**config.mk**
```make
export PLATFORM = asap7
export DESIGN_NAME = pipelined_control_unit
export DESIGN_NICKNAME = d
export VERILOG_FILES = /design/src/rtl/arm_ctrl_pkg.sv /design/src/rtl/ctrl_decoder.sv /design/src/rtl/pipelined_control_unit.sv
export SDC_FILE = /design/constraint.sdc
export NUM_CORES = 1
export LEC_CHECK = 0
export ABC_AREA = 1
export BUFFER_PORTS_ARGS = -buffer_cell BUFx3_ASAP7_75t_R
export CAP_MARGIN = 20
export CORE_MARGIN = 2.5
export CORE_UTILIZATION = 42
export CORNER = WC
export DETAILED_ROUTE_END_ITERATION = 8
export GPL_ROUTABILITY_DRIVEN = 0
export PLACE_DENSITY = 0.78
export SLEW_MARGIN = 20
export SYNTH_ARGS = -nofsm -noshare
export SYNTH_HDL_FRONTEND = slang
export SYNTH_SLANG_ARGS = --single-unit
```
**constraint.sdc**
```tcl
# times in ps, capacitances in fF
create_clock -name clk -period 390 [get_ports clk]
set_clock_uncertainty 10 [all_clocks]
set_input_delay 78 -clock clk [delete_from_list [all_inputs] [get_ports clk]]
set_output_delay 78 -clock clk [all_outputs]
set_load 2 [all_outputs]
```
**src/rtl/arm_ctrl_pkg.sv**
```systemverilog
`default_nettype none
// ============================================================================
// Module      : arm_ctrl_pkg
// Description : Shared definitions for the pipelined ARM control unit.
//               Field widths, mode/opcode/execute-command/condition
//               constants, the per-stage control bundles and the
//               condition-evaluation helper.
// Revision    : 1.0 - initial release
// ============================================================================
package arm_ctrl_pkg;

  localparam int MODE_BITS   = 2;
  localparam int OPCODE_BITS = 4;
  localparam int CMD_BITS    = 4;
  localparam int RD_BITS     = 4;

  // Instruction modes
  localparam logic [MODE_BITS-1:0] c_MODE_ARITH  = 2'b00;
  localparam logic [MODE_BITS-1:0] c_MODE_MEM    = 2'b01;
  localparam logic [MODE_BITS-1:0] c_MODE_BRANCH = 2'b10;

  // Opcodes
  localparam logic [OPCODE_BITS-1:0] c_OP_AND = 4'b0000;
  localparam logic [OPCODE_BITS-1:0] c_OP_EOR = 4'b0001;
  localparam logic [OPCODE_BITS-1:0] c_OP_SUB = 4'b0010;
  localparam logic [OPCODE_BITS-1:0] c_OP_ADD = 4'b0100;
  localparam logic [OPCODE_BITS-1:0] c_OP_ADC = 4'b0101;
  localparam logic [OPCODE_BITS-1:0] c_OP_SBC = 4'b0110;
  localparam logic [OPCODE_BITS-1:0] c_OP_TST = 4'b1000;
  localparam logic [OPCODE_BITS-1:0] c_OP_CMP = 4'b1010;
  localparam logic [OPCODE_BITS-1:0] c_OP_ORR = 4'b1100;
  localparam logic [OPCODE_BITS-1:0] c_OP_MOV = 4'b1101;
  localparam logic [OPCODE_BITS-1:0] c_OP_MVN = 4'b1111;
  // Memory instructions use the ADD opcode for address generation
  localparam logic [OPCODE_BITS-1:0] c_OP_LDST = 4'b0100;

  // Execute commands
  localparam logic [CMD_BITS-1:0] c_EXE_NOP = 4'b0000;
  localparam logic [CMD_BITS-1:0] c_EXE_MOV = 4'b0001;
  localparam logic [CMD_BITS-1:0] c_EXE_ADD = 4'b0010;
  localparam logic [CMD_BITS-1:0] c_EXE_ADC = 4'b0011;
  localparam logic [CMD_BITS-1:0] c_EXE_SUB = 4'b0100;
  localparam logic [CMD_BITS-1:0] c_EXE_SBC = 4'b0101;
  localparam logic [CMD_BITS-1:0] c_EXE_AND = 4'b0110;
  localparam logic [CMD_BITS-1:0] c_EXE_ORR = 4'b0111;
  localparam logic [CMD_BITS-1:0] c_EXE_EOR = 4'b1000;
  localparam logic [CMD_BITS-1:0] c_EXE_MVN = 4'b1001;

  // Condition codes
  localparam logic [3:0] c_COND_EQ = 4'b0000;
  localparam logic [3:0] c_COND_NE = 4'b0001;
  localparam logic [3:0] c_COND_CS = 4'b0010;
  localparam logic [3:0] c_COND_CC = 4'b0011;
  localparam logic [3:0] c_COND_MI = 4'b0100;
  localparam logic [3:0] c_COND_PL = 4'b0101;
  localparam logic [3:0] c_COND_VS = 4'b0110;
  localparam logic [3:0] c_COND_VC = 4'b0111;
  localparam logic [3:0] c_COND_HI = 4'b1000;
  localparam logic [3:0] c_COND_LS = 4'b1001;
  localparam logic [3:0] c_COND_GE = 4'b1010;
  localparam logic [3:0] c_COND_LT = 4'b1011;
  localparam logic [3:0] c_COND_GT = 4'b1100;
  localparam logic [3:0] c_COND_LE = 4'b1101;
  localparam logic [3:0] c_COND_AL = 4'b1110;

  // Full control bundle held in ID/EX
  typedef struct packed {
    logic                valid;
    logic [CMD_BITS-1:0] cmd;
    logic                mem_read;
    logic                mem_write;
    logic                wb_en;
    logic                imm;
    logic                branch;
    logic                status_we;
    logic [RD_BITS-1:0]  rd;
  } ctrl_t;

  // Subset still needed in MEM
  typedef struct packed {
    logic               valid;
    logic               mem_read;
    logic               mem_write;
    logic               wb_en;
    logic [RD_BITS-1:0] rd;
  } mem_ctrl_t;

  // Subset still needed in WB; mem_read becomes mem_to_reg here
  typedef struct packed {
    logic               valid;
    logic               wb_en;
    logic               mem_read;
    logic [RD_BITS-1:0] rd;
  } wb_ctrl_t;

  // ARM condition evaluation; nzcv = {N, Z, C, V}. Code 1111 never passes.
  function automatic logic cond_pass(input logic [3:0] cond, input logic [3:0] nzcv);
    logic n, z, c, v;
    n = nzcv[3];
    z = nzcv[2];
    c = nzcv[1];
    v = nzcv[0];
    case (cond)
      c_COND_EQ: cond_pass = z;
      c_COND_NE: cond_pass = !z;
      c_COND_CS: cond_pass = c;
      c_COND_CC: cond_pass = !c;
      c_COND_MI: cond_pass = n;
      c_COND_PL: cond_pass = !n;
      c_COND_VS: cond_pass = v;
      c_COND_VC: cond_pass = !v;
      c_COND_HI: cond_pass = c && !z;
      c_COND_LS: cond_pass = !c || z;
      c_COND_GE: cond_pass = (n == v);
      c_COND_LT: cond_pass = (n != v);
      c_COND_GT: cond_pass = !z && (n == v);
      c_COND_LE: cond_pass = z || (n != v);
      c_COND_AL: cond_pass = 1'b1;
      default:   cond_pass = 1'b0;
    endcase
  endfunction

endpackage : arm_ctrl_pkg
`default_nettype wire

```
**src/rtl/ctrl_decoder.sv**
```systemverilog
`default_nettype none
// ============================================================================
// Module      : ctrl_decoder
// Description : Pure combinational ARM decode for the ID stage plus the
//               condition check. Unrecognised encodings decode as a no-op
//               (valid kept, all control 0).
// Ports       : mode_i/opcode_i/s_i/imm_i/rd_i - instruction fields
//               cond_i/status_i                - condition field and NZCV
//               ctrl_o                         - decoded control bundle
//               cond_pass_o                    - condition result
// Config      : COND_CHECK_EN - when undefined cond_pass_o is tied to 1.
// Revision    : 1.0 - initial release
// ============================================================================
module ctrl_decoder
  import arm_ctrl_pkg::*;
(
  input  logic [MODE_BITS-1:0]   mode_i,
  input  logic [OPCODE_BITS-1:0] opcode_i,
  input  logic                   s_i,
  input  logic                   imm_i,
  input  logic [3:0]             cond_i,
  input  logic [3:0]             status_i,
  input  logic [RD_BITS-1:0]     rd_i,
  output ctrl_t                  ctrl_o,
  output logic                   cond_pass_o
);

  logic w_arith_known;

  always_comb begin
    ctrl_o        = '0;
    ctrl_o.valid  = 1'b1;
    ctrl_o.rd     = rd_i;
    w_arith_known = 1'b1;
    case (mode_i)
      c_MODE_ARITH: begin
        case (opcode_i)
          c_OP_MOV: ctrl_o.cmd = c_EXE_MOV;
          c_OP_MVN: ctrl_o.cmd = c_EXE_MVN;
          c_OP_ADD: ctrl_o.cmd = c_EXE_ADD;
          c_OP_ADC: ctrl_o.cmd = c_EXE_ADC;
          c_OP_SUB: ctrl_o.cmd = c_EXE_SUB;
          c_OP_SBC: ctrl_o.cmd = c_EXE_SBC;
          c_OP_AND: ctrl_o.cmd = c_EXE_AND;
          c_OP_ORR: ctrl_o.cmd = c_EXE_ORR;
          c_OP_EOR: ctrl_o.cmd = c_EXE_EOR;
          c_OP_CMP: ctrl_o.cmd = c_EXE_SUB;
          c_OP_TST: ctrl_o.cmd = c_EXE_AND;
          default:  w_arith_known = 1'b0;
        endcase
        if (w_arith_known) begin
          // CMP/TST only update flags, never the register file
          ctrl_o.wb_en     = !((opcode_i == c_OP_CMP) || (opcode_i == c_OP_TST));
          ctrl_o.status_we = s_i;
          ctrl_o.imm       = imm_i;
        end
      end
      c_MODE_MEM: begin
        if (opcode_i == c_OP_LDST) begin
          ctrl_o.cmd       = c_EXE_ADD;
          ctrl_o.imm       = 1'b1;
          // S distinguishes load (1) from store (0)
          ctrl_o.mem_read  = s_i;
          ctrl_o.wb_en     = s_i;
          ctrl_o.mem_write = !s_i;
        end
      end
      c_MODE_BRANCH: ctrl_o.branch = 1'b1;
      default: ;
    endcase
  end

`ifdef COND_CHECK_EN
  assign cond_pass_o = cond_pass(cond_i, status_i);
`else
  logic w_unused_cond;
  assign w_unused_cond = ^{cond_i, status_i};
  assign cond_pass_o   = 1'b1;
`endif

endmodule : ctrl_decoder
`default_nettype wire

```
**src/rtl/pipelined_control_unit.sv**
```systemverilog
`default_nettype none
// ============================================================================
// Module      : pipelined_control_unit
// Description : ID-stage decode registered through ID/EX, EX/MEM and
//               MEM/WB. Supports bubbles (hazard / flush / invalid / failed
//               condition) and a global freeze that holds every stage.
// Ports       : clk, rst_n (sync, active low)
//               id_valid, mode, opcode, s, imm, cond, status, rd - ID inputs
//               hazard, flush, freeze                         - pipeline control
//               ex_*  - EX-stage control,  mem_* - MEM-stage control
//               wb_*  - WB-stage control,  id_cond_pass - ID condition result
// Config      : COND_CHECK_EN - a failing condition turns ID into a bubble;
//               undefined, every valid instruction executes.
// Revision    : 1.0 - initial release
// ============================================================================
module pipelined_control_unit
  import arm_ctrl_pkg::*;
#(
  parameter int MODE_W     = MODE_BITS,
  parameter int OPCODE_W   = OPCODE_BITS,
  parameter int EXEC_CMD_W = CMD_BITS,
  parameter int REG_ADDR_W = RD_BITS
) (
  input  logic                  clk,
  input  logic                  rst_n,
  input  logic                  id_valid,
  input  logic [MODE_W-1:0]     mode,
  input  logic [OPCODE_W-1:0]   opcode,
  input  logic                  s,
  input  logic                  imm,
  input  logic [3:0]            cond,
  input  logic [3:0]            status,
  input  logic [REG_ADDR_W-1:0] rd,
  input  logic                  hazard,
  input  logic                  flush,
  input  logic                  freeze,
  output logic                  ex_valid,
  output logic [EXEC_CMD_W-1:0] ex_cmd,
  output logic                  ex_mem_read,
  output logic                  ex_mem_write,
  output logic                  ex_wb_en,
  output logic                  ex_imm,
  output logic                  ex_branch,
  output logic                  ex_status_we,
  output logic [REG_ADDR_W-1:0] ex_rd,
  output logic                  mem_valid,
  output logic                  mem_read,
  output logic                  mem_write,
  output logic                  mem_wb_en,
  output logic [REG_ADDR_W-1:0] mem_rd,
  output logic                  wb_valid,
  output logic                  wb_en,
  output logic                  wb_mem_to_reg,
  output logic [REG_ADDR_W-1:0] wb_rd,
  output logic                  id_cond_pass
);

  ctrl_t     w_dec;
  ctrl_t     idex_d,  idex_q;
  mem_ctrl_t exmem_d, exmem_q;
  wb_ctrl_t  memwb_d, memwb_q;

  ctrl_decoder u_decoder (
    .mode_i      (mode),
    .opcode_i    (opcode),
    .s_i         (s),
    .imm_i       (imm),
    .cond_i      (cond),
    .status_i    (status),
    .rd_i        (rd),
    .ctrl_o      (w_dec),
    .cond_pass_o (id_cond_pass)
  );

  // Flush and hazard both collapse into one bubble; the EX-stage branch that
  // raised flush has already left ID/EX so it advances untouched.
  always_comb begin
    if (flush || hazard || !id_valid || !id_cond_pass) idex_d = '0;
    else                                               idex_d = w_dec;

    exmem_d.valid     = idex_q.valid;
    exmem_d.mem_read  = idex_q.mem_read;
    exmem_d.mem_write = idex_q.mem_write;
    exmem_d.wb_en     = idex_q.wb_en;
    exmem_d.rd        = idex_q.rd;

    memwb_d.valid     = exmem_q.valid;
    memwb_d.wb_en     = exmem_q.wb_en;
    memwb_d.mem_read  = exmem_q.mem_read;
    memwb_d.rd        = exmem_q.rd;
  end

  always_ff @(posedge clk) begin
    if (!rst_n) begin
      idex_q  <= '0;
      exmem_q <= '0;
      memwb_q <= '0;
    end else if (!freeze) begin
      idex_q  <= idex_d;
      exmem_q <= exmem_d;
      memwb_q <= memwb_d;
    end
  end

  assign ex_valid      = idex_q.valid;
  assign ex_cmd        = idex_q.cmd;
  assign ex_mem_read   = idex_q.mem_read;
  assign ex_mem_write  = idex_q.mem_write;
  assign ex_wb_en      = idex_q.wb_en;
  assign ex_imm        = idex_q.imm;
  assign ex_branch     = idex_q.branch;
  assign ex_status_we  = idex_q.status_we;
  assign ex_rd         = idex_q.rd;

  assign mem_valid     = exmem_q.valid;
  assign mem_read      = exmem_q.mem_read;
  assign mem_write     = exmem_q.mem_write;
  assign mem_wb_en     = exmem_q.wb_en;
  assign mem_rd        = exmem_q.rd;

  assign wb_valid      = memwb_q.valid;
  assign wb_en         = memwb_q.wb_en;
  assign wb_mem_to_reg = memwb_q.mem_read;
  assign wb_rd         = memwb_q.rd;

endmodule : pipelined_control_unit
`default_nettype wire

```
After elaboration in Yosys (flattened, before gate mapping):

Index checks and enable logic that the tools add are counted.

* equality and inequality tests: 12
* mux-type cells: 12
* reduce and logical (&&, ||, !) cells: 11

Operators with widths (count)
* $pmux W4 S9: 1
* $eq A4 B4 Y1 const B: 5
* $mux W15: 1
* $eq A4 B3 Y1 const B: 3
* $reduce_or A11 Y1: 1
* $pmux W4 S2: 1
* $mux W6: 1
* $mux W1: 5
* $eq A4 B1 Y1 const B: 1
* $eq A4 B2 Y1 const B: 1
* $logic_not A4 Y1: 1
* $mux W2: 2
* $pmux W2 S2: 1
* $reduce_or A2 Y1: 2
* $logic_not A1 Y1: 3
* $logic_or A1 B1 Y1: 3
* $eq A2 B1 Y1 const B: 1
* $eq A2 B2 Y1 const B: 1
* $logic_not A2 Y1: 1

* bits in registers: 30
* input bits: 26
* output and inout port bits: 31
* word-level logic and storage cells: 53

Longest topological paths before layout:

Gate-level depths: netlist of run 1.

* word-level depth: 7
* mapped depth: 7
* gate-level depth less buffers: 7

Modules after synthesis:

From an unflattened synthesis of run 1, not the netlist that was laid out.

* cells, all modules: 196
* area total of the unflattened synthesis: 24.232 um2

Modules (own cells, without submodules)
* pipelined_control_unit: instances 1, cells an instance 149, area an instance 19.975 um2, sequential area each 8.748 um2
* ctrl_decoder: instances 1, cells an instance 47, area an instance 4.257 um2, sequential area each 0.000 um2

Worst setup path before layout of run 1:

No wires, ideal clock.

* path kind: input -> register
* start: input opcode[2]
* end: register idex_q, in the netlist ex_cmd[0]
* library setup time: 29.8 ps
* arrival: 248.6 ps
* data required time: 350.2 ps
* slack: 101.6 ps
* stages: 7
* buffers on the path: 1
* cells stage by stage: BUFx6f NAND2x2 AND2x4 INVx2 AOI21x1 NAND2x1 AOI21x1

* cells in the longest elaborated chain, start to end: 5
* elaborated cells between the ends (all ways): 16
* classes of those cells: 10 x eq/ne; 3 x mux; 3 x reduce/logical

Ends and longest elaborated chain
* start, declared: RTL line pipelined_control_unit.sv:28 `input logic [OPCODE_W-1:0] opcode,`
* $eq A4 B2 Y1, or another cell as far along: RTL line ctrl_decoder.sv:37 `case (opcode_i)`
* $reduce_or A2 Y1 (no source line)
* $pmux W4 S9 (*): RTL line ctrl_decoder.sv:37
* $pmux W4 S2 (*): RTL line ctrl_decoder.sv:35 `case (mode_i)`
* $mux W15 (*): RTL line pipelined_control_unit.sv:78 `if (flush || hazard || !id_valid || !id_cond_pass) idex_d = '0;`
* end signal, assigned: RTL line pipelined_control_unit.sv:99 `idex_q <= idex_d;`
* end, declared: RTL line pipelined_control_unit.sv:59 `ctrl_t idex_d, idex_q;`

Mark *: on every way between the ends. The rest lies on a longest branch, timed or not.
A chain may end at the register's enable or synchronous reset.

Worst setup path in the final report of run 1:

* start: register idex_q, in the netlist ex_rd[1]
* end: output ex_rd[1]

RTL lines
* end, declared: RTL line pipelined_control_unit.sv:45 `output logic [REG_ADDR_W-1:0] ex_rd,`

No word-level cell between the ends.

==> results of run 1 <==
worst max-delay path, delay by kind of cell, from the launching register on:
family,cells,cell delay [ps]
buf+inv,2,61
flops,1,93
logic make-up after synthesis:
| group | after synthesis | synth area share (%) |
|---|---|---|
| buffers and inverters | 51 | 11.78 |
| AO/OA/AOI/OAI | 54 | 26.18 |
| other | 1 | 0.1974 |
| flip-flops | 30 | 39.47 |
| AND/OR/NAND/NOR | 52 | 22.37 |
Yosys cell counts:
| cell type | count |
|---|---|
| INVx2_ASAP7_75t_R | 4 |
| AOI21x1_ASAP7_75t_R | 10 |
| NOR3x1_ASAP7_75t_R | 1 |
| TIEHIx1_ASAP7_75t_R | 1 |
| OAI21x1_ASAP7_75t_R | 2 |
| NAND2x2_ASAP7_75t_R | 1 |
| NOR2x1_ASAP7_75t_R | 14 |
| AND2x2_ASAP7_75t_R | 9 |
| BUFx3_ASAP7_75t_R | 1 |
| AOI211x1_ASAP7_75t_R | 1 |
| AOI22x1_ASAP7_75t_R | 2 |
| OR3x1_ASAP7_75t_R | 1 |
| AND2x4_ASAP7_75t_R | 1 |
| NAND3x1_ASAP7_75t_R | 3 |
| AND3x1_ASAP7_75t_R | 2 |
| OAI22x1_ASAP7_75t_R | 1 |
| AO21x1_ASAP7_75t_R | 6 |
| INVx1_ASAP7_75t_R | 39 |
| OR2x2_ASAP7_75t_R | 1 |
| NAND2x1_ASAP7_75t_R | 19 |
| BUFx6f_ASAP7_75t_R | 1 |
| OA21x2_ASAP7_75t_R | 32 |
| BUFx2_ASAP7_75t_R | 6 |
| DFFHQNx1_ASAP7_75t_R | 30 |
per-layer routing:
| metal | part of all wire [%] | vias to the layer above | GRT usage (%) | wire [microns] |
|---|---|---|---|---|
| M3 | 40 | 67 | 6.145 | 176 |
| M5 | 7.2 | 0 | 1.865 | 32 |
| M4 | 14 | 29 | 3.203 | 64 |
| M6 | 0 | 0 | 0 | 0 |
| M2 | 39 | 722 | 7.466 | 172 |
| M1 | - | 673 | - | - |
| M7 | 0 | - | 0 | 0 |
power groups by stage:
stage	clock, mW	sequential [mW]	combinational, mW
2_1_floorplan	0	0.0774	0.0175
3_3_place_gp	0	0.0774	0.0257
3_5_place_dp	0	0.0774	0.0260
4_1_cts	0.0485	0.0745	0.0260
5_1_grt	0.0512	0.0745	0.0271
6_report	0.0475	0.0745	0.0255
path summary, 6_finish.rpt:
kind	end	slack, ps
worst max-delay path	ex_rd[1]	74
worst min-delay path	ex_status_we$_SDFFE_PN0N_	27
worst max register to register	mem_rd[1]$_SDFFE_PN0N_	171
worst min register to register	ex_cmd[1]$_SDFFE_PN0N_	87
through the flow:
step	cell area [sq um]	util (%)	hold slack, ps	setup slack (ps)
floorplan	22.16	-	82.02	101.6
global placement	27.34	54.22	87.24	63.70
detailed placement	27.34	54.22	88.36	62.87
CTS	28.10	55.73	23.14	68.47
global route	28.10	55.73	22.12	58.13
finish	28.10	55.73	26.95	74.41
cells in the final DEF (no fill, tap or decap), drive strengths merged, types with 2 or more instances in the layout:
| cell type | n |
|---|---|
| DFFHQN | 30 |
| OA21 | 32 |
| BUF | 58 |
| NOR2 | 14 |
| AO21 | 6 |
| AND3 | 2 |
| AOI21 | 10 |
| INV | 43 |
| OAI21 | 2 |
| NAND2 | 20 |
| NAND3 | 3 |
| AND2 | 10 |
| AOI22 | 2 |
final cells by class:
class / count / share of cell area (%)
multi-input combinational: 106 / 38.30
timing repair buffer: 50 / 15.41
clock buffer: 8 / 2.698
inverter: 43 / 6.902
sequential: 30 / 31.14
tap: 52 / 5.397
tie: 1 / 0.1557
==> metrics.txt, run 1 <==
# TYPE chip_impl_metric gauge
chip_impl_metric{name="synthesis.instances",unit=""} 188
chip_impl_metric{name="internal_power",unit="uW"} 109.9
chip_impl_metric{name="critPathMaxFanout",unit=""} 2
chip_impl_metric{name="power.switching",unit="uW"} 37.17
chip_impl_metric{name="port_buffers",unit=""} 47
chip_impl_metric{name="timing_max_transition_violations_final",unit=""} 0
chip_impl_metric{name="cts_num_sinks",unit=""} 30
chip_impl_metric{name="numCtsBuffers",unit=""} 5
chip_impl_metric{name="remaining_drc_errors",unit=""} 0
chip_impl_info{name="worstPathCellList",value="INVx1 > BUFx3"} 1
chip_impl_metric{name="maxSlewHeadroom",unit="%"} 53.06
chip_impl_metric{name="synth.avg_cell_area",unit="sq um"} 0.1179
chip_impl_metric{name="synth_top_area_share",unit="%"} 39.47
chip_impl_info{name="timing.hold.worst.class",value="in2reg"} 1
chip_impl_metric{name="finish.cell_count_without_fillers",unit=""} 290
chip_impl_metric{name="ctsHtreeMaxLevel",unit=""} 2
chip_impl_metric{name="ir_drop",unit="uV"} 1192
chip_impl_metric{name="drt.antenna.violating_nets",unit=""} 0
chip_impl_metric{name="design.die.area",unit="sq um"} 150.4
chip_impl_metric{name="design.final.nets",unit=""} 263
chip_impl_metric{name="postCtsSetupRepairBufs",unit=""} 0
chip_impl_metric{name="setup-violations-final",unit=""} 0
chip_impl_metric{name="total_leakage_power",unit="nW"} 380.3
chip_impl_metric{name="fin_crit",unit="ps"} 315.6
chip_impl_metric{name="core_area",unit="sq um"} 50.42
chip_impl_metric{name="crit_required",unit="ps"} 302
chip_impl_metric{name="synth.yosys.seq_area_share",unit="%"} 39.47
chip_impl_info{name="run_status",value="finished, final reports clean"} 1
chip_impl_metric{name="number_of_global_route_vias_before_repair",unit=""} 1470
chip_impl_info{name="cts.root.buffer_cell",value="BUFx2_ASAP7_75t_R"} 1
chip_impl_metric{name="routedWlPerCell",unit="microns"} 1.534
chip_impl_metric{name="ios",unit=""} 57
chip_impl_metric{name="min_period_over_period",unit="%"} 80.92
chip_impl_metric{name="die_height",unit="microns"} 12.26
chip_impl_info{name="hp-start",value="s"} 1
chip_impl_metric{name="insertedDiodeCount",unit=""} 0
chip_impl_metric{name="yosys_warnings",unit=""} 1
chip_impl_metric{name="total_negative_setup_slack",unit="ps"} 0
chip_impl_metric{name="placed_cells",unit=""} 282
chip_impl_info{name="startpoint",value="ex_rd[1]$_SDFFE_PN0N_"} 1
chip_impl_metric{name="die_w",unit="microns"} 12.26
chip_impl_metric{name="post_cts.resized_instances",unit=""} 0
chip_impl_metric{name="comb_power_share",unit="%"} 17.3
chip_impl_info{name="crit-reg2reg-launch",value="ex_rd[1]$_SDFFE_PN0N_"} 1
chip_impl_metric{name="dp_hpwl",unit="microns"} 374.9
chip_impl_info{name="slowest_stage",value="DFFHQNx1_ASAP7_75t_R"} 1
chip_impl_metric{name="cts_hold_repair.buffers",unit=""} 0
chip_impl_metric{name="multi_input_logic_area",unit="sq um"} 10.76
chip_impl_metric{name="routed_wl",unit="microns"} 445
chip_impl_metric{name="detail_route.iter0.violations",unit=""} 57
chip_impl_metric{name="critPathArrivalTime",unit="ps"} 228
chip_impl_metric{name="critPathMaxStageDelay",unit="ps"} 93
chip_impl_metric{name="placementRows",unit=""} 26
chip_impl_metric{name="clk_latency",unit="ps"} 74
chip_impl_metric{name="clk_path_buf_depth",unit=""} 2
chip_impl_metric{name="fraction_of_final_layout_cells_sized_beyond_drive_strength_1",unit="%"} 44.54
chip_impl_info{name="synth_largest_area_cell",value="DFFHQNx1_ASAP7_75t_R"} 1
chip_impl_metric{name="clkSlewWorstSetupHoldPaths",unit="ps"} 45
chip_impl_metric{name="flow.area_growth_from_synthesis",unit="%"} 26.77
chip_impl_info{name="type_of_element_capturing_the_critical_path",value="output pin"} 1
chip_impl_info{name="post_synth_main_area_contributors",value="DFFHQNx1_ASAP7_75t_R, OA21x2_ASAP7_75t_R, INVx1_ASAP7_75t_R, NAND2x1_ASAP7_75t_R, NOR2x1_ASAP7_75t_R"} 1
chip_impl_info{name="grt_setup_unrepaired",value="false"} 1
chip_impl_info{name="cts_tree",value="done"} 1
chip_impl_metric{name="grt_max_degree",unit=""} 24
chip_impl_metric{name="initial_utilization",unit="%"} 43.96
chip_impl_metric{name="hold_viol",unit=""} 0
chip_impl_metric{name="worstMarginPinSlew",unit="ps"} 150.2
chip_impl_metric{name="nFillCells",unit=""} 280
chip_impl_metric{name="switching_share",unit="%"} 25.20
chip_impl_metric{name="ff_latch_area",unit="sq um"} 8.748
chip_impl_metric{name="syn-num-nets",unit=""} 214
chip_impl_metric{name="synth.cell_area",unit="sq um"} 22.16
chip_impl_metric{name="power.clock.fraction",unit="%"} 32.2
chip_impl_metric{name="max_clock_freq",unit="GHz"} 3.169
chip_impl_metric{name="report.power.total",unit="uW"} 147.5
chip_impl_metric{name="grtUsageTotal",unit="%"} 3.752
chip_impl_metric{name="timing.hold.worst_path_depth",unit=""} 3
chip_impl_metric{name="share_seq_of_total_power",unit="%"} 50.5
chip_impl_info{name="critPathKind",value="reg2out"} 1
chip_impl_metric{name="vias_per_cell",unit=""} 5.141
chip_impl_metric{name="synth_cell_types",unit=""} 24
chip_impl_metric{name="grt_first_pass_wirelength",unit="microns"} 712
chip_impl_metric{name="firstDrtPassIters",unit=""} 3
chip_impl_metric{name="powerDensity",unit="nW/um^2"} 5249
chip_impl_metric{name="cap_viol_max_count",unit=""} 0
chip_impl_metric{name="reg2regPathDepth",unit=""} 3
chip_impl_metric{name="remaining_global_route_overflow",unit=""} 0
chip_impl_metric{name="postSynthRegisterBits",unit=""} 30
chip_impl_metric{name="detailroute.via_count",unit=""} 1491
chip_impl_info{name="cp-start-kind",value="flop"} 1
No activity file was read; power rests on OpenSTA's default activity.
==> inputs of run 2 (changes only) <==
- clock period: 390 -> 330 ps (I/O delays scaled with it)
==> run 2 against run 1 <==
- core utilization stayed put
- first-iteration DRC count down 49%
- cell count unchanged
- critical endpoint unchanged
- via count increased by 4.8%
- worst hold slack got worse by 9.0 ps
- sequential share of layout area stayed put
- final area unchanged
- clock power rose by 19%
- sequential cell count did not move
==> metrics.txt, run 2 (synthesis gave the netlist of run 1 again) <==
# TYPE chip_impl_metric gauge
chip_impl_metric{name="die_w",unit="microns"} 12.26
chip_impl_metric{name="final_setup_margin",unit="ps"} 28.74
chip_impl_info{name="slowest_stage",value="DFFHQNx1_ASAP7_75t_R"} 1
chip_impl_metric{name="design.die.area",unit="sq um"} 150.4
chip_impl_metric{name="number_of_global_route_vias_before_repair",unit=""} 1536
chip_impl_info{name="crit-reg2reg-launch",value="ex_rd[1]$_SDFFE_PN0N_"} 1
chip_impl_metric{name="timing.hold.worst_path_depth",unit=""} 3
chip_impl_metric{name="remaining_global_route_overflow",unit=""} 0
chip_impl_metric{name="grt_first_pass_wirelength",unit="microns"} 731
chip_impl_metric{name="flow.area_growth_from_synthesis",unit="%"} 26.77
chip_impl_info{name="layout.cells.most_common",value="BUFx3_ASAP7_75t_R"} 1
chip_impl_info{name="hp-start",value="s"} 1
chip_impl_metric{name="placed_cells",unit=""} 282
chip_impl_metric{name="finish.cell_count_without_fillers",unit=""} 290
chip_impl_metric{name="critPathMaxFanout",unit=""} 2
chip_impl_metric{name="dp_hpwl",unit="microns"} 385
chip_impl_metric{name="cts_num_sinks",unit=""} 30
chip_impl_info{name="critPathKind",value="reg2out"} 1
chip_impl_metric{name="critPathArrivalTime",unit="ps"} 225
chip_impl_metric{name="ios",unit=""} 57
chip_impl_metric{name="crit_required",unit="ps"} 254
chip_impl_info{name="dr.max_layer_used",value="M5"} 1
chip_impl_metric{name="hold-worst-slack",unit="ps"} 17.98
chip_impl_metric{name="insertedDiodeCount",unit=""} 0
chip_impl_metric{name="worstMarginPinSlew",unit="ps"} 146.1
chip_impl_metric{name="placed_area",unit="sq um"} 27.34
chip_impl_info{name="timing.hold.worst.class",value="in2reg"} 1
chip_impl_metric{name="powerDensity",unit="nW/um^2"} 6226
chip_impl_metric{name="m3_wirelength",unit="microns"} 184
chip_impl_metric{name="layout.core_utilization",unit="%"} 55.73
chip_impl_metric{name="fin_crit",unit="ps"} 301.3
chip_impl_metric{name="m4WireLength",unit="microns"} 64
chip_impl_metric{name="cap_viol_max_count",unit=""} 0
chip_impl_metric{name="total_leakage_power",unit="nW"} 380.3
chip_impl_metric{name="setup-violations-final",unit=""} 0
chip_impl_metric{name="maxSlewHeadroom",unit="%"} 54.33
chip_impl_info{name="startpoint",value="ex_rd[1]$_SDFFE_PN0N_"} 1
chip_impl_info{name="worstPathCellList",value="INVx1 > BUFx3"} 1
chip_impl_metric{name="timing_max_transition_violations_final",unit=""} 0
chip_impl_metric{name="port_buffers",unit=""} 47
chip_impl_metric{name="placement.setup.worst_slack",unit="ps"} 13.37
chip_impl_metric{name="drt.antenna.violating_nets",unit=""} 0
chip_impl_metric{name="cts_hold_repair.buffers",unit=""} 0
chip_impl_info{name="grt_setup_unrepaired",value="false"} 1
chip_impl_metric{name="remaining_drc_errors",unit=""} 0
chip_impl_metric{name="report.power.total",unit="uW"} 174.9
chip_impl_metric{name="ctsHtreeMaxLevel",unit=""} 2
chip_impl_metric{name="fraction_of_final_layout_cells_sized_beyond_drive_strength_1",unit="%"} 44.54
chip_impl_metric{name="clk_latency",unit="ps"} 74
chip_impl_metric{name="routed_wl",unit="microns"} 455
chip_impl_metric{name="numCtsBuffers",unit=""} 5
chip_impl_info{name="cts_tree",value="done"} 1
chip_impl_metric{name="post_cts.resized_instances",unit=""} 0
chip_impl_metric{name="routedWlPerCell",unit="microns"} 1.569
chip_impl_metric{name="reg2regPathDepth",unit=""} 3
chip_impl_metric{name="wirelength_m2",unit="microns"} 175
chip_impl_metric{name="core_area",unit="sq um"} 50.42
chip_impl_metric{name="max_clock_freq",unit="GHz"} 3.319
chip_impl_metric{name="postCtsSetupRepairBufs",unit=""} 0
chip_impl_metric{name="firstDrtPassIters",unit=""} 4
chip_impl_metric{name="design.final.nets",unit=""} 263
chip_impl_metric{name="detailroute.via_count",unit=""} 1563
chip_impl_metric{name="placementRows",unit=""} 26
chip_impl_metric{name="clkSlewWorstSetupHoldPaths",unit="ps"} 44
chip_impl_metric{name="total_negative_setup_slack",unit="ps"} 0
chip_impl_info{name="type_of_element_capturing_the_critical_path",value="output pin"} 1
chip_impl_metric{name="hold_viol",unit=""} 0
chip_impl_metric{name="design_area",unit="sq um"} 28.10
chip_impl_metric{name="vias_per_cell",unit=""} 5.390
chip_impl_info{name="cts.root.buffer_cell",value="BUFx2_ASAP7_75t_R"} 1
chip_impl_metric{name="detail_route.iter0.violations",unit=""} 29
chip_impl_metric{name="initial_utilization",unit="%"} 43.96
chip_impl_metric{name="critPathMaxStageDelay",unit="ps"} 93
chip_impl_metric{name="clk_path_buf_depth",unit=""} 2
chip_impl_metric{name="min_period_over_period",unit="%"} 91.29
chip_impl_metric{name="ir_drop",unit="uV"} 1860
chip_impl_metric{name="grtUsageTotal",unit="%"} 3.821
chip_impl_info{name="cp-start-kind",value="flop"} 1
chip_impl_metric{name="die_height",unit="microns"} 12.26
chip_impl_metric{name="grt_max_degree",unit=""} 24
chip_impl_info{name="run_status",value="finished, final reports clean"} 1
chip_impl_info{name="mostFrequentLayoutCells",value="BUFx3_ASAP7_75t_R, INVx1_ASAP7_75t_R, OA21x2_ASAP7_75t_R"} 1
-- run 2: cell counts in the layout (fill, tap and decap cells not counted) --
No cell type changed its count.
-- run 2: worst max-delay path: cells and delay by family, from the launching register on --
family	cells	cell delay [ps]
buffers and inverters	2	59
flip-flops	1	93
-- run 2: layout make-up --
cell class | instances | area [sq um]
inverter | 43 | 1.939
tap | 52 | 1.516
clock buffer | 8 | 0.7582
fill | 268 | 22.32
timing repair buffer | 50 | 4.330
multi-input combinational | 106 | 10.76
sequential | 30 | 8.748
tie | 1 | 0.04374
-- run 2: routing by layer --
| metal | vias to the layer above | track usage (%) |
|---|---|---|
| M1 | 673 | - |
| M2 | 789 | 7.584 |
| M3 | 78 | 6.506 |
| M4 | 23 | 2.991 |
| M5 | 0 | 1.865 |
| M6 | 0 | 0 |
| M7 | - | 0 |
-- run 2: worst paths after layout --
kind,end,slack (ps)
max,ex_rd[1],29
min,ex_status_we$_SDFFE_PN0N_,18
max reg2reg,mem_rd[1]$_SDFFE_PN0N_,115
min reg2reg,ex_imm$_SDFFE_PN0N_,88
-- run 2: where the power goes --
group          total (mW)  leakage, nW  internal (mW)  switching, mW
Clock              0.0567         11.8         0.0285         0.0282
Sequential         0.0880         79.0         0.0871       0.000810
Combinational      0.0302          289         0.0143         0.0156
Total               0.175          380          0.130         0.0446
==> inputs of run 3 (changes only) <==
- ABC_AREA: 1 -> 0
- CTS_CLUSTER_SIZE: unset -> 10
==> run 3 against run 2 <==
- sequential power increased by 0.8%
- register-to-register slack gained 11 ps
- worst hold slack better by 10 ps
- critical path depth did not move
- sequential cell count unchanged
- global-route usage fell by 0.21 points
- critical endpoint is now mem_read
- largest power group unchanged
==> metrics.txt, run 3 <==
# TYPE chip_impl_metric gauge
chip_impl_info{name="run_status",value="finished, final reports clean"} 1
chip_impl_info{name="post_synth_main_area_contributors",value="DFFHQNx1_ASAP7_75t_R, OA211x2_ASAP7_75t_R, INVx1_ASAP7_75t_R, BUFx2_ASAP7_75t_R, NAND2x1_ASAP7_75t_R"} 1
chip_impl_info{name="mostFrequentLayoutCells",value="BUFx3_ASAP7_75t_R, INVx1_ASAP7_75t_R, DFFHQNx1_ASAP7_75t_R"} 1
chip_impl_metric{name="hold-worst-slack",unit="ps"} 28.44
chip_impl_info{name="timing.hold.worst.class",value="in2reg"} 1
chip_impl_metric{name="placementRows",unit=""} 25
chip_impl_metric{name="synth.yosys.seq_area_share",unit="%"} 41.90
chip_impl_metric{name="core_area",unit="sq um"} 47.02
chip_impl_metric{name="postSynthRegisterBits",unit=""} 30
chip_impl_metric{name="m4WireLength",unit="microns"} 76
chip_impl_metric{name="synth.cell_area",unit="sq um"} 20.88
chip_impl_metric{name="grt_first_pass_wirelength",unit="microns"} 666
chip_impl_metric{name="yosys_warnings",unit=""} 1
chip_impl_metric{name="nFillCells",unit=""} 266
chip_impl_info{name="synth_ff_type",value="DFFHQNx1_ASAP7_75t_R"} 1
chip_impl_metric{name="ctsHtreeMaxLevel",unit=""} 2
chip_impl_metric{name="synth_cell_types",unit=""} 23
chip_impl_info{name="slowest_stage",value="DFFHQNx1_ASAP7_75t_R"} 1
chip_impl_metric{name="power.switching",unit="uW"} 42.69
chip_impl_info{name="synth_most_common_cell",value="INVx1_ASAP7_75t_R"} 1
chip_impl_metric{name="die_w",unit="microns"} 12.05
chip_impl_metric{name="layout.core_utilization",unit="%"} 54.02
chip_impl_metric{name="internal_power",unit="uW"} 132.9
chip_impl_metric{name="cts_num_sinks",unit=""} 30
chip_impl_info{name="layout.cells.most_common",value="BUFx3_ASAP7_75t_R"} 1
chip_impl_metric{name="post_cts.resized_instances",unit=""} 0
chip_impl_metric{name="grt_max_degree",unit=""} 46
chip_impl_metric{name="syn-num-nets",unit=""} 202
chip_impl_metric{name="synth_top_area_share",unit="%"} 41.90
chip_impl_metric{name="ios",unit=""} 57
chip_impl_info{name="cts_tree",value="done"} 1
chip_impl_metric{name="placement.setup.worst_slack",unit="ps"} -3.628
chip_impl_metric{name="detailroute.via_count",unit=""} 1442
chip_impl_info{name="synth_largest_area_cell",value="DFFHQNx1_ASAP7_75t_R"} 1
chip_impl_metric{name="m3_wirelength",unit="microns"} 161
chip_impl_metric{name="number_of_global_route_vias_before_repair",unit=""} 1351
chip_impl_info{name="type_of_element_capturing_the_critical_path",value="output pin"} 1
chip_impl_metric{name="drt.antenna.violating_nets",unit=""} 0
chip_impl_metric{name="multi_input_logic_area",unit="sq um"} 8.106
chip_impl_metric{name="timing_max_transition_violations_final",unit=""} 0
chip_impl_metric{name="die_height",unit="microns"} 12.05
chip_impl_info{name="cp-start-kind",value="flop"} 1
chip_impl_metric{name="firstDrtPassIters",unit=""} 2
chip_impl_metric{name="final_setup_margin",unit="ps"} 27.42
chip_impl_metric{name="finish.cell_count_without_fillers",unit=""} 258
chip_impl_metric{name="crit_required",unit="ps"} 254
chip_impl_metric{name="synth.avg_cell_area",unit="sq um"} 0.1186
chip_impl_metric{name="placed_cells",unit=""} 250
chip_impl_metric{name="critPathMaxFanout",unit=""} 2
chip_impl_metric{name="rrSetupSlack",unit="ps"} 126
chip_impl_metric{name="switching_share",unit="%"} 24.27
chip_impl_metric{name="max_clock_freq",unit="GHz"} 3.305
chip_impl_metric{name="flow.area_growth_from_synthesis",unit="%"} 21.65
chip_impl_metric{name="clk_latency",unit="ps"} 73
chip_impl_metric{name="grtUsageTotal",unit="%"} 3.608
chip_impl_metric{name="fin_crit",unit="ps"} 302.6
chip_impl_metric{name="insertedDiodeCount",unit=""} 0
chip_impl_metric{name="comb_power_share",unit="%"} 14.1
chip_impl_metric{name="min_period_over_period",unit="%"} 91.69
chip_impl_metric{name="port_buffers",unit=""} 47
chip_impl_metric{name="cts_hold_repair.buffers",unit=""} 0
chip_impl_metric{name="routedWlPerCell",unit="microns"} 1.632
chip_impl_metric{name="ff_latch_area",unit="sq um"} 8.748
chip_impl_metric{name="postCtsSetupRepairBufs",unit=""} 0
chip_impl_metric{name="initial_utilization",unit="%"} 44.40
chip_impl_metric{name="design_area",unit="sq um"} 25.40
chip_impl_metric{name="share_seq_of_total_power",unit="%"} 50.4
chip_impl_metric{name="clkSlewWorstSetupHoldPaths",unit="ps"} 48
chip_impl_metric{name="total_leakage_power",unit="nW"} 345.6
chip_impl_metric{name="hold_viol",unit=""} 0
chip_impl_metric{name="total_negative_setup_slack",unit="ps"} 0
chip_impl_metric{name="vias_per_cell",unit=""} 5.589
chip_impl_metric{name="cap_viol_max_count",unit=""} 0
chip_impl_info{name="worstPathCellList",value="INVx1 > BUFx3"} 1
chip_impl_metric{name="placed_area",unit="sq um"} 24.55
chip_impl_metric{name="critPathMaxStageDelay",unit="ps"} 94
chip_impl_metric{name="ir_drop",unit="uV"} 1516
chip_impl_metric{name="powerDensity",unit="nW/um^2"} 6926
chip_impl_metric{name="worstMarginPinSlew",unit="ps"} 166.8
chip_impl_metric{name="dp_hpwl",unit="microns"} 341.5
chip_impl_info{name="dr.max_layer_used",value="M5"} 1
chip_impl_metric{name="setup-violations-final",unit=""} 0
chip_impl_metric{name="remaining_global_route_overflow",unit=""} 0
chip_impl_metric{name="maxSlewHeadroom",unit="%"} 47.86
chip_impl_metric{name="synthArstFlopShare",unit="%"} 0
chip_impl_metric{name="numCtsBuffers",unit=""} 5
chip_impl_metric{name="power.clock.fraction",unit="%"} 35.5
chip_impl_metric{name="fraction_of_final_layout_cells_sized_beyond_drive_strength_1",unit="%"} 44.71
chip_impl_info{name="cts.root.buffer_cell",value="BUFx2_ASAP7_75t_R"} 1
chip_impl_metric{name="critPathArrivalTime",unit="ps"} 227
chip_impl_info{name="grt_setup_unrepaired",value="false"} 1
chip_impl_metric{name="routed_wl",unit="microns"} 421
chip_impl_metric{name="synthesis.instances",unit=""} 176
chip_impl_metric{name="report.power.total",unit="uW"} 175.9
chip_impl_metric{name="detail_route.iter0.violations",unit=""} 58
chip_impl_metric{name="wirelength_m2",unit="microns"} 157
chip_impl_metric{name="design.final.nets",unit=""} 233
chip_impl_info{name="critPathKind",value="reg2out"} 1
chip_impl_metric{name="design.die.area",unit="sq um"} 145.2
chip_impl_metric{name="remaining_drc_errors",unit=""} 0
chip_impl_info{name="synth.top_cells.by_count",value="INVx1_ASAP7_75t_R, DFFHQNx1_ASAP7_75t_R, BUFx2_ASAP7_75t_R, NAND2x1_ASAP7_75t_R, OA211x2_ASAP7_75t_R"} 1
chip_impl_metric{name="clk_path_buf_depth",unit=""} 2
==> run 3: power by group through the flow <==
stage,registers (mW),clock network (mW),logic [mW]
after global routing,0.0888,0.0664,0.0264
after CTS,0.0887,0.0633,0.0252
after detailed placement,0.0923,0,0.0251
after global placement,0.0922,0,0.0250
final,0.0887,0.0625,0.0247
after floorplan,0.0922,0,0.0183
==> run 3: worst paths after layout <==
check	cells past startpoint	from	endpoint
max	2	mem_read$_SDFFE_PN0N_	mem_read
max reg2reg	3	ex_wb_en$_SDFFE_PN0N_	ex_wb_en$_SDFFE_PN0N_
min	3	rd[3]	ex_rd[3]$_SDFFE_PN0N_
min reg2reg	2	ex_status_we$_SDFFE_PN0N_	ex_status_we$_SDFFE_PN0N_
==> run 3: critical path: cells and delay by family (launching register included) <==
family / cells / cell delay (ps)
flip-flops: 1 / 94
buffers and inverters: 2 / 58
==> run 3: layer usage <==
layer  up-vias  global-route usage [%]
M1         609                       -
M2         722                   6.777
M3          85                   5.608
M4          26                   4.000
M5           0                   1.682
M6           0                       0
M7           -                       0
==> run 3: area by class of cell <==
type	instances	area share (%)
clock buffer	7	3.042
timing repair buffer	51	17.39
multi-input combinational	78	31.92
clock inverter	1	0.2870
sequential	30	34.44
inverter	40	7.003
tie	1	0.1722
tap	50	5.741
==> run 3: cell families (layout without fill, tap and decap cells) <==
logic type	after synthesis	count (layout)	share of synthesized area [%]
buffers and inverters	67	99	19.06
and+or+nand+nor	40	40	17.81
AOI/OAI and AO/OA	37	37	20.25
DFF	30	30	41.90
other	1	1	0.2095
xor gates and xnor gates	1	1	0.7682
